**src/rtl/dac_cmd_seq_if.sv**
```systemverilog
// SPI frame handshake between the DAC command sequencer and its spi_master.
// master: sequencer side (arms frames), slave: spi_master side (reports completion).
interface dac_cmd_seq_if #(
    parameter int unsigned WID = 24
);
    logic           spi_arm;
    logic           spi_finished;
    logic [WID-1:0] spi_to_slave;
    logic [WID-1:0] spi_from_slave;

    modport master (
        output spi_arm,
        output spi_to_slave,
        input  spi_finished,
        input  spi_from_slave
    );

    modport slave (
        input  spi_arm,
        input  spi_to_slave,
        output spi_finished,
        output spi_from_slave
    );
endinterface

```
**src/rtl/dac_cmd_seq.sv**
```systemverilog
// Command sequencer for a 24-bit-frame SPI DAC: initialises and verifies the control
// register, then serves setpoint writes (priority) and setpoint readbacks.
module dac_cmd_seq #(
    parameter int unsigned          WID       = 24,
    parameter int unsigned          DATA_WID  = 20,
    parameter logic [DATA_WID-1:0]  CTRL_INIT = DATA_WID'(20'h00012),
    parameter int unsigned          GAP_CYC   = 2
) (
    input  logic                clk,
    input  logic                rst_L,
    dac_cmd_seq_if.master       spi,
    input  logic                wr_req,
    input  logic [DATA_WID-1:0] wr_data,
    output logic                wr_ack,
    input  logic                rd_req,
    output logic                rd_valid,
    output logic [DATA_WID-1:0] rd_data,
    output logic                init_done,
    output logic                init_err
);

    localparam int unsigned CMD_W = 4;
    localparam int unsigned CNT_W = (GAP_CYC < 2) ? 1 : $clog2(GAP_CYC + 1);

    localparam logic [CMD_W-1:0] CMD_NOP     = 4'b0000;
    localparam logic [CMD_W-1:0] CMD_WR_DAC  = 4'b0001;
    localparam logic [CMD_W-1:0] CMD_WR_CTRL = 4'b0010;
    localparam logic [CMD_W-1:0] CMD_RD_DAC  = 4'b1001;
    localparam logic [CMD_W-1:0] CMD_RD_CTRL = 4'b1010;

    typedef enum logic [2:0] {
        S_INIT_WR,
        S_INIT_RD,
        S_INIT_NOP,
        S_IDLE,
        S_WR,
        S_RD,
        S_RD_NOP,
        S_HALT
    } state_e;

    // Per-frame handshake phase; PH_START is also the resting phase outside frame states.
    typedef enum logic [1:0] {
        PH_START,
        PH_BUSY,
        PH_DROP,
        PH_GAP
    } phase_e;

    state_e              state_q,     state_d;
    phase_e              phase_q,     phase_d;
    logic [CNT_W-1:0]    gap_cnt_q,   gap_cnt_d;
    logic                arm_q,       arm_d;
    logic [WID-1:0]      tx_q,        tx_d;
    logic [WID-1:0]      rx_q,        rx_d;
    logic [DATA_WID-1:0] wdata_q,     wdata_d;
    logic                retry_q,     retry_d;
    logic                wr_ack_q,    wr_ack_d;
    logic                rd_valid_q,  rd_valid_d;
    logic [DATA_WID-1:0] rd_data_q,   rd_data_d;
    logic                init_done_q, init_done_d;
    logic                init_err_q,  init_err_d;

    logic                frame_state;
    logic                frame_done;
    logic [WID-1:0]      frame_word;
    logic [CMD_W-1:0]    rx_hdr;
    logic [DATA_WID-1:0] rx_payload;

    assign rx_hdr     = rx_q[WID-1 -: CMD_W];
    assign rx_payload = rx_q[DATA_WID-1:0];

    // Frame to launch for the current sequencer state.
    always_comb begin
        frame_state = 1'b1;
        frame_word  = {CMD_NOP, DATA_WID'(0)};
        case (state_q)
            S_INIT_WR:  frame_word = {CMD_WR_CTRL, CTRL_INIT};
            S_INIT_RD:  frame_word = {CMD_RD_CTRL, DATA_WID'(0)};
            S_INIT_NOP: frame_word = {CMD_NOP,     DATA_WID'(0)};
            S_WR:       frame_word = {CMD_WR_DAC,  wdata_q};
            S_RD:       frame_word = {CMD_RD_DAC,  DATA_WID'(0)};
            S_RD_NOP:   frame_word = {CMD_NOP,     DATA_WID'(0)};
            default:    frame_state = 1'b0;
        endcase
    end

    always_comb begin
        state_d     = state_q;
        phase_d     = phase_q;
        gap_cnt_d   = gap_cnt_q;
        arm_d       = arm_q;
        tx_d        = tx_q;
        rx_d        = rx_q;
        wdata_d     = wdata_q;
        retry_d     = retry_q;
        wr_ack_d    = 1'b0;
        rd_valid_d  = 1'b0;
        rd_data_d   = rd_data_q;
        init_done_d = init_done_q;
        init_err_d  = init_err_q;
        frame_done  = 1'b0;

        // Frame handshake: arm, wait finished, drop arm, wait finished low, then idle gap.
        case (phase_q)
            PH_START: begin
                if (frame_state) begin
                    arm_d   = 1'b1;
                    tx_d    = frame_word;
                    phase_d = PH_BUSY;
                end
            end
            PH_BUSY: begin
                if (spi.spi_finished) begin
                    rx_d    = spi.spi_from_slave;
                    arm_d   = 1'b0;
                    phase_d = PH_DROP;
                end
            end
            PH_DROP: begin
                if (!spi.spi_finished) begin
                    if (GAP_CYC == 0) begin
                        frame_done = 1'b1;
                    end else begin
                        phase_d   = PH_GAP;
                        gap_cnt_d = CNT_W'(0);
                    end
                end
            end
            PH_GAP: begin
                gap_cnt_d = gap_cnt_q + CNT_W'(1);
                if ((32'(gap_cnt_q) + 32'd1) >= GAP_CYC) begin
                    frame_done = 1'b1;
                end
            end
            default: phase_d = PH_START;
        endcase

        if (frame_done) begin
            phase_d = PH_START;
        end

        case (state_q)
            S_INIT_WR: if (frame_done) state_d = S_INIT_RD;
            S_INIT_RD: if (frame_done) state_d = S_INIT_NOP;
            S_INIT_NOP: begin
                if (frame_done) begin
                    if (rx_hdr == CMD_RD_CTRL && rx_payload == CTRL_INIT) begin
                        init_done_d = 1'b1;
                        state_d     = S_IDLE;
                    end else begin
                        init_err_d = 1'b1;
                        state_d    = S_HALT;
                    end
                end
            end
            S_IDLE: begin
                if (wr_req) begin
                    wr_ack_d = 1'b1;
                    wdata_d  = wr_data;
                    state_d  = S_WR;
                end else if (rd_req) begin
                    retry_d = 1'b0;
                    state_d = S_RD;
                end
            end
            S_WR: if (frame_done) state_d = S_IDLE;
            S_RD: if (frame_done) state_d = S_RD_NOP;
            S_RD_NOP: begin
                if (frame_done) begin
                    if (rx_hdr == CMD_RD_DAC) begin
                        rd_valid_d = 1'b1;
                        rd_data_d  = rx_payload;
                        state_d    = S_IDLE;
                    end else if (!retry_q) begin
                        retry_d = 1'b1;
                        state_d = S_RD;
                    end else begin
                        init_err_d  = 1'b1;
                        init_done_d = 1'b0;
                        state_d     = S_HALT;
                    end
                end
            end
            S_HALT:  state_d = S_HALT;
            default: state_d = S_HALT;
        endcase
    end

    always_ff @(posedge clk or negedge rst_L) begin
        if (!rst_L) begin
            state_q     <= S_INIT_WR;
            phase_q     <= PH_START;
            gap_cnt_q   <= '0;
            arm_q       <= 1'b0;
            tx_q        <= '0;
            rx_q        <= '0;
            wdata_q     <= '0;
            retry_q     <= 1'b0;
            wr_ack_q    <= 1'b0;
            rd_valid_q  <= 1'b0;
            rd_data_q   <= '0;
            init_done_q <= 1'b0;
            init_err_q  <= 1'b0;
        end else begin
            state_q     <= state_d;
            phase_q     <= phase_d;
            gap_cnt_q   <= gap_cnt_d;
            arm_q       <= arm_d;
            tx_q        <= tx_d;
            rx_q        <= rx_d;
            wdata_q     <= wdata_d;
            retry_q     <= retry_d;
            wr_ack_q    <= wr_ack_d;
            rd_valid_q  <= rd_valid_d;
            rd_data_q   <= rd_data_d;
            init_done_q <= init_done_d;
            init_err_q  <= init_err_d;
        end
    end

    assign spi.spi_arm      = arm_q;
    assign spi.spi_to_slave = tx_q;
    assign wr_ack           = wr_ack_q;
    assign rd_valid         = rd_valid_q;
    assign rd_data          = rd_data_q;
    assign init_done        = init_done_q;
    assign init_err         = init_err_q;

endmodule
```
**src/flat_wrapper.sv**
```systemverilog
// flat-port wrapper written by rule: the top's interface ports become plain ports
module dac_cmd_seq_flat 
#(
    parameter int unsigned          WID       = 24,
    parameter int unsigned          DATA_WID  = 20,
    parameter logic [DATA_WID-1:0]  CTRL_INIT = DATA_WID'(20'h00012),
    parameter int unsigned          GAP_CYC   = 2
)
  (clk, rst_L, wr_req, wr_data, wr_ack, rd_req, rd_valid, rd_data, init_done, init_err, spi_spi_arm, spi_spi_to_slave, spi_spi_finished, spi_spi_from_slave);
  dac_cmd_seq_if #(.WID(WID)) spi_i ();
  input  logic clk;
  input  logic rst_L;
  input  logic wr_req;
  input  logic [DATA_WID-1:0] wr_data;
  output logic wr_ack;
  input  logic rd_req;
  output logic rd_valid;
  output logic [DATA_WID-1:0] rd_data;
  output logic init_done;
  output logic init_err;
  output wire logic [$bits(spi_i.spi_arm)-1:0] spi_spi_arm;
  output wire logic [$bits(spi_i.spi_to_slave)-1:0] spi_spi_to_slave;
  input wire logic [$bits(spi_i.spi_finished)-1:0] spi_spi_finished;
  input wire logic [$bits(spi_i.spi_from_slave)-1:0] spi_spi_from_slave;
  assign spi_spi_arm = spi_i.spi_arm;
  assign spi_spi_to_slave = spi_i.spi_to_slave;
  assign spi_i.spi_finished = spi_spi_finished;
  assign spi_i.spi_from_slave = spi_spi_from_slave;
  dac_cmd_seq #(.WID(WID), .DATA_WID(DATA_WID), .CTRL_INIT(CTRL_INIT), .GAP_CYC(GAP_CYC)) u_core (.clk(clk), .rst_L(rst_L), .spi(spi_i), .wr_req(wr_req), .wr_data(wr_data), .wr_ack(wr_ack), .rd_req(rd_req), .rd_valid(rd_valid), .rd_data(rd_data), .init_done(init_done), .init_err(init_err));
endmodule
```
**config.mk**
```make
export PLATFORM = asap7
export DESIGN_NAME = dac_cmd_seq_flat
export DESIGN_NICKNAME = d
export VERILOG_FILES = /design/src/rtl/dac_cmd_seq_if.sv /design/src/rtl/dac_cmd_seq.sv /design/src/flat_wrapper.sv
export SDC_FILE = /design/constraint.sdc
export NUM_CORES = 1
export LEC_CHECK = 0
export BUFFER_PORTS_ARGS = -buffer_cell BUFx3_ASAP7_75t_R
export CAP_MARGIN = 40
export CELL_PAD_IN_SITES_DETAIL_PLACEMENT = 1
export CELL_PAD_IN_SITES_GLOBAL_PLACEMENT = 2
export CORE_AREA = 1 1 14.1 14.3
export CORNER = BC
export CTS_CLUSTER_SIZE = 30
export DETAILED_ROUTE_END_ITERATION = 7
export DIE_AREA = 0 0 15.1 15.3
export PLACE_DENSITY_LB_ADDON = 0.2
export RECOVER_POWER = 50
export SETUP_SLACK_MARGIN = 15.0
export SLEW_MARGIN = 15
export SYNTH_ARGS = -nofsm -noshare
export SYNTH_HDL_FRONTEND = slang
export SYNTH_SLANG_ARGS = --single-unit
```
**constraint.sdc**
```tcl
# times in ps, capacitances in fF
create_clock -name clk -period 250 [get_ports clk]
set_input_delay 25 -clock clk [delete_from_list [all_inputs] [get_ports clk]]
set_output_delay 25 -clock clk [all_outputs]
set_load 0.5 [all_outputs]
```
==> results.sh, run 1 <==
export IMPL_status="completed"
export IMPL_grt_remaining_overflow=0
export IMPL_ys_seq_area_share_pct=59.16
export IMPL_drc=0
export IMPL_die_y_um=15.30
export IMPL_fin_crit_ps=216.9
export IMPL_crit_path_max_fanout=16
export IMPL_drive_above_1_share_pct=36.36
export IMPL_max_slew_margin_pct=56.73
export IMPL_gp_congestion=0.5452
export IMPL_grt_pass1_vias=4656
export IMPL_maxSlewViolCount=0
export IMPL_drtIter0Drc=90
export IMPL_synth_cells=403
export IMPL_fin_nets=738
export IMPL_rr_startpoint="u_core.phase_q[0]"
export IMPL_cts_resized=0
export IMPL_fp_dieW_um=15.10
export IMPL_grt_m2_usage_pct=16.90
export IMPL_cts_sinks=100
export IMPL_final_common_cell="BUFx2"
export IMPL_clk_pin_slew_ps=21
export IMPL_ir_worst_vdd_mv=6.651
export IMPL_synth_seq_cells=100
export IMPL_synth_cell_type_count=32
export IMPL_via_count=4627
export IMPL_syn_avg_cell_area_um2=0.1590
export IMPL_drt_wl_total_mm=1.393
export IMPL_dp_hpwl_um=958.4
export IMPL_core_um2=169.4
export IMPL_root_buffer="BUFx4"
export IMPL_arrival_ps=252
export IMPL_ioPinCount=98
export IMPL_min_delay_path_depth=4
export IMPL_synthesis_yosys_warnings=1
export IMPL_io_buffers=96
export IMPL_first_pass_iters=4
export IMPL_grt_busiest_layer="M2"
export IMPL_max_freq_mhz=4611
export IMPL_period_share_pct=86.74
export IMPL_initial_utilization_pct=37.84
export IMPL_postCtsSetupBuffers=0
export IMPL_design_die_area_um2=231.0
export IMPL_grt_max_degree=50
export IMPL_worstSetupStartpointType="register"
export IMPL_grt_pass1_wl_mm=2.270
export IMPL_skew_ps=3.845
export IMPL_hold_start="rd_req"
export IMPL_report_power_total_w=0.002339
export IMPL_async_flop_share_pct=100.0
export IMPL_finalHoldViolations=0
export IMPL_syn_cell_area_um2=64.08
export IMPL_p_per_area_mw_per_mm2=27020
export IMPL_worst_pin_slew_ps=138.5
export IMPL_ff2ff_path_depth=5
export IMPL_antenna_cells=0
export IMPL_cts_tree="done"
export IMPL_maxCapViolCount=0
export IMPL_cts_buffers=9
export IMPL_h_tree_depth=3
export IMPL_cellLeakagePower_nw=39.58
export IMPL_grt_util_m3_pct=15.79
export IMPL_rows=48
export IMPL_setup_worst_path_class="register to register"
export IMPL_whs_endpoint="u_core.retry_q"
export IMPL_vias_per_cell=5.864
export IMPL_grt_util_all_layers_pct=7.673
export IMPL_end_kind="register"
export IMPL_synth_flop_cell="DFFASRHQNx1"
export IMPL_syn_to_final_growth_pct=35.13
export IMPL_worstPathRequired_ps=286
export IMPL_r2r_setup_slack_ps=33
export IMPL_gr_usage_m4_pct=2.069
export IMPL_postRouteAntennaNets=0
export IMPL_r2r_end="u_core.rd_data[18]"
export IMPL_cts_buffer_depth=2
export IMPL_layout_cells_most_common_list="119 x BUFx2, 100 x DFFASRHQNx1, 100 x TIEHIx1"
export IMPL_wl_per_cell_um=1.766
export IMPL_tns_ps=0
export IMPL_worst_skew_pair_late_latency_ps=49
export IMPL_rsz0062_at_grt="no"
export IMPL_hold_path_class="primary input to register"
export IMPL_setup_viol=0
==> area by class of cell <==
cell class | count | area (um^2)
Multi-Input combinational cell | 215 | 21.13
Clock buffer | 14 | 1.487
Tap cell | 96 | 2.799
Fill cell | 1171 | 82.77
Tie cell | 101 | 4.418
Timing Repair Buffer | 198 | 15.92
Inverter | 64 | 2.843
Sequential cell | 100 | 37.91
Clock inverter | 1 | 0.08748
==> metal layers <==
metal / vias to the layer above / routed length (um)
M1: 1774 / -
M2: 2595 / 549
M3: 196 / 703
M4: 60 / 84
M5: 2 / 55
M6: 0 / 0
M7: - / 0
==> critical path, cell delays in order (launching register included) <==
cell and delay (ps):
DFFASRHQNx1 56, INVx1 23, OA211x2 29, AND4x2 47
BUFx6f 25, OA21x2 19
==> power breakdown <==
| part | switching [W] | internal, W | total, W |
|---|---|---|---|
| logic | 0.000446 | 0.000493 | 0.000939 |
| registers | 0.000210 | 0.000858 | 0.00107 |
| clock network | 0.000193 | 0.000140 | 0.000333 |
==> per-stage QoR <==
stage	utilization, %	setup slack (ps)	hold slack, ps	instance area (um^2)	instances
2_1_floorplan	-	66.04	8.097	68.41	502
3_3_place_gp	46.49	45.61	38.22	78.73	682
3_5_place_dp	46.49	42.70	38.77	78.73	682
4_1_cts	51.38	39.65	6.591	87.01	789
5_1_grt	51.13	25.55	6.100	86.59	789
6_report	51.13	33.15	8.932	86.59	789
==> how the worst max path moves through the flow <==
| stage | startpoint | end | slack, ps |
|---|---|---|---|
| after detailed placement | u_core.phase_q[0] | u_core.rd_data[18] | 43 |
| after floorplan | u_core.phase_q[1] | u_core.rd_data[1] | 66 |
| after global placement | u_core.phase_q[1] | u_core.rd_data[13] | 46 |
| final | u_core.phase_q[0] | u_core.rd_data[18] | 33 |
| after CTS | u_core.phase_q[1] | u_core.rd_data[1] | 40 |
| after global routing | u_core.phase_q[0] | u_core.rd_data[1] | 26 |
==> state kept, by name, summed over array words and instances, names as in the netlist <==
signal,flops
u_core.rd_valid,1
u_core.init_done,1
u_core.state_q,3
u_core.gap_cnt_q,2
u_core.phase_q,2
u_core.wr_ack,1
u_core.spi.spi_to_slave,23
u_core.rd_data,20
u_core.rx_q,24
u_core.init_err,1
u_core.retry_q,1
u_core.wdata_q,20
u_core.spi.spi_arm,1
==> kinds of logic after synthesis <==
family | share of synthesized area, %
AOI/OAI and AO/OA | 17.93
buffers and inverters | 7.736
DFF | 59.16
other | 0.1365
and+or+nand+nor | 15.04
==> synthesized netlist by cell type, types with 3 or more instances <==
library cell	n	share of area, %
DFFASRHQNx1	100	59
INVx1	61	4.2
AO21x1	53	7.2
NOR2x1	47	6.4
NAND2x1	26	3.5
OA21x2	23	3.7
OAI22x1	18	4.1
AND3x1	9	1.2
BUFx3	9	1.2
BUFx2	8	0.91
AND2x2	7	0.96
AND4x1	6	0.96
BUFx6f	5	1.1
AO32x1	4	0.73
OAI21x1	3	0.55
==> what timing repair did <==
action	4_1_cts	5_1_grt
endpoints found under the setup margin	0	0
hold buffers	92	0
endpoints found under the hold margin	87	0
(Power assumes the default switching activity.)
==> inputs of run 2 (changes only) <==
--- a/config.mk
+++ b/config.mk
@@ -11,11 +11,11 @@
 export CELL_PAD_IN_SITES_GLOBAL_PLACEMENT = 2
 export CORE_AREA = 1 1 14.1 14.3
 export CORNER = BC
-export CTS_CLUSTER_SIZE = 30
 export DETAILED_ROUTE_END_ITERATION = 7
 export DIE_AREA = 0 0 15.1 15.3
 export PLACE_DENSITY_LB_ADDON = 0.2
 export RECOVER_POWER = 50
+export REMOVE_ABC_BUFFERS = 1
 export SETUP_SLACK_MARGIN = 15.0
 export SLEW_MARGIN = 15
 export SYNTH_ARGS = -nofsm -noshare
==> results.sh, run 2 (synthesized netlist as in run 1, its figures left out) <==
export IMPL_status="completed"
export IMPL_h_tree_depth=3
export IMPL_final_cells=792
export IMPL_via_count=4702
export IMPL_skew_ps=3.201
export IMPL_place_inst=683
export IMPL_grt_pass1_vias=4787
export IMPL_cts_resized=0
export IMPL_p_int_w=0.001500
export IMPL_gp_congestion=0.5311
export IMPL_clk_pin_slew_ps=21
export IMPL_crit_path_max_fanout=20
export IMPL_worstSetupStartpointType="register"
export IMPL_cellLeakagePower_nw=39.64
export IMPL_first_pass_iters=4
export IMPL_combPwrFrac_pct=39.7
export IMPL_die_y_um=15.30
export IMPL_rows=48
export IMPL_regMostFlops="u_core.rx_q"
export IMPL_grt_util_all_layers_pct=7.662
export IMPL_maxSlewViolCount=0
export IMPL_largest_register_ffs=24
export IMPL_drc=0
export IMPL_drtIter0Drc=74
export IMPL_antenna_cells=0
export IMPL_dp_hpwl_um=973.6
export IMPL_cts_buffer_depth=2
export IMPL_worst_skew_pair_late_latency_ps=49
export IMPL_maxCapViolCount=0
export IMPL_end_kind="register"
export IMPL_arrival_ps=248
export IMPL_holdWs_ps=8.547
export IMPL_io_buffers=96
export IMPL_grt_remaining_overflow=0
export IMPL_period_share_pct=84.47
export IMPL_max_freq_mhz=4736
export IMPL_fillers=1194
export IMPL_cts_tree="done"
export IMPL_grt_max_degree=53
export IMPL_fp_dieW_um=15.10
export IMPL_design_die_area_um2=231.0
export IMPL_wl_per_cell_um=1.761
export IMPL_worst_pin_slew_ps=179.3
export IMPL_max_slew_margin_pct=43.97
export IMPL_postRouteAntennaNets=0
export IMPL_vias_per_cell=5.937
export IMPL_worstPathRequired_ps=286
export IMPL_setup_viol=0
export IMPL_drive_above_1_share_pct=36.78
export IMPL_p_per_area_mw_per_mm2=27150
export IMPL_pwr_share_seq_pct=45.2
export IMPL_cts_buffers=9
export IMPL_p_switching_w=0.0008562
export IMPL_rsz0062_at_grt="no"
export IMPL_finalHoldViolations=0
export IMPL_switching_share_pct=36.34
export IMPL_setup_slack_ps=38.83
export IMPL_ir_worst_vdd_mv=5.809
export IMPL_syn_to_final_growth_pct=35.45
export IMPL_drt_wl_total_mm=1.395
export IMPL_grt_pass1_wl_mm=2.252
export IMPL_fin_crit_ps=211.2
export IMPL_clkPwrFrac_pct=15.2
export IMPL_core_um2=169.4
export IMPL_cts_sinks=100
export IMPL_tns_ps=0
export IMPL_place_ws_ps=44.39
export IMPL_initial_utilization_pct=37.84
export IMPL_setup_worst_path_class="register to register"
export IMPL_fin_nets=741
export IMPL_final_common_cell="BUFx2"
export IMPL_postCtsSetupBuffers=0
export IMPL_layout_cells_most_common_list="120 x BUFx2, 100 x DFFASRHQNx1, 100 x TIEHIx1"
export IMPL_hold_path_class="primary input to register"
export IMPL_root_buffer="BUFx4"
export IMPL_ioPinCount=98
## run 2: cell count changes in the layout (fill, tap and decap cells not counted)
cell / previous run / this run
BUFx12: 0 / 1
BUFx2: 119 / 120
BUFx3: 77 / 79
BUFx6f: 5 / 2
INVx1: 62 / 61
INVx2: 1 / 2
INVx3: 1 / 3
## run 2: worst paths after layout
path | startpoint | end | depth (start not counted) | slack (ps)
worst max-delay path | u_core.phase_q[1] | u_core.rd_data[7] | 5 | 39
worst max register to register | u_core.phase_q[1] | u_core.rd_data[7] | 5 | 39
max in group asynchronous | rst_L | u_core.init_err | 6 | 86
worst min register to register | u_core.wdata_q[7] | u_core.spi.spi_to_slave[7] | 1 | 38
min in group asynchronous | rst_L | u_core.rx_q[6] | 5 | 17
worst min-delay path | wr_data[19] | u_core.wdata_q[19] | 4 | 9
## run 2: layout make-up
| type | instances | area (um^2) | area share, % |
|---|---|---|---|
| Tap cell | 96 | 2.799 | 3.225 |
| Clock inverter | 3 | 0.2333 | 0.2688 |
| Timing Repair Buffer | 201 | 15.95 | 18.38 |
| Clock buffer | 12 | 1.502 | 1.730 |
| Sequential cell | 100 | 37.91 | 43.68 |
| Inverter | 64 | 2.858 | 3.292 |
| Tie cell | 101 | 4.418 | 5.090 |
| Multi-Input combinational cell | 215 | 21.13 | 24.34 |
## run 2: what timing repair did
item / in CTS / in global routing
hold buffers: 90 / 3
hold endpoints to repair: 74 / 12
endpoints found under the setup margin: 0 / 0
## run 2: per-layer routing
metal	vias to the layer above	wire length (um)	GRT usage [%]
M4	76	86	1.898
M2	2656	542	16.52
M7	-	0	0
M1	1780	-	-
M5	0	79	3.661
M3	190	686	15.53
M6	0	0	0
## run 2: stage by stage
step | total power [W] | cell area [um^2] | util, %
6_report | 0.002356 | 86.79 | 51.25
3_3_place_gp | 0.001987 | 78.64 | 46.44
3_5_place_dp | 0.002002 | 78.64 | 46.44
5_1_grt | 0.002447 | 86.79 | 51.25
2_1_floorplan | 0.001750 | 66.31 | -
4_1_cts | 0.002384 | 86.94 | 51.33
## run 2: worst max-delay path: stages, from the launching register on
cell         delay, ps
DFFASRHQNx1         62
INVx3               14
OA211x2             26
AND4x2              42
BUFx6f              26
OA21x2              19
## run 2: power by group through the flow
stage	Clock, W	Sequential [W]	Combinational (W)
final	0.000357	0.00106	0.000934
after global placement	0	0.00108	0.000909
after CTS	0.000364	0.00107	0.000954
after detailed placement	0	0.00108	0.000918
after floorplan	0	0.00108	0.000674
after global routing	0.000379	0.00108	0.000988
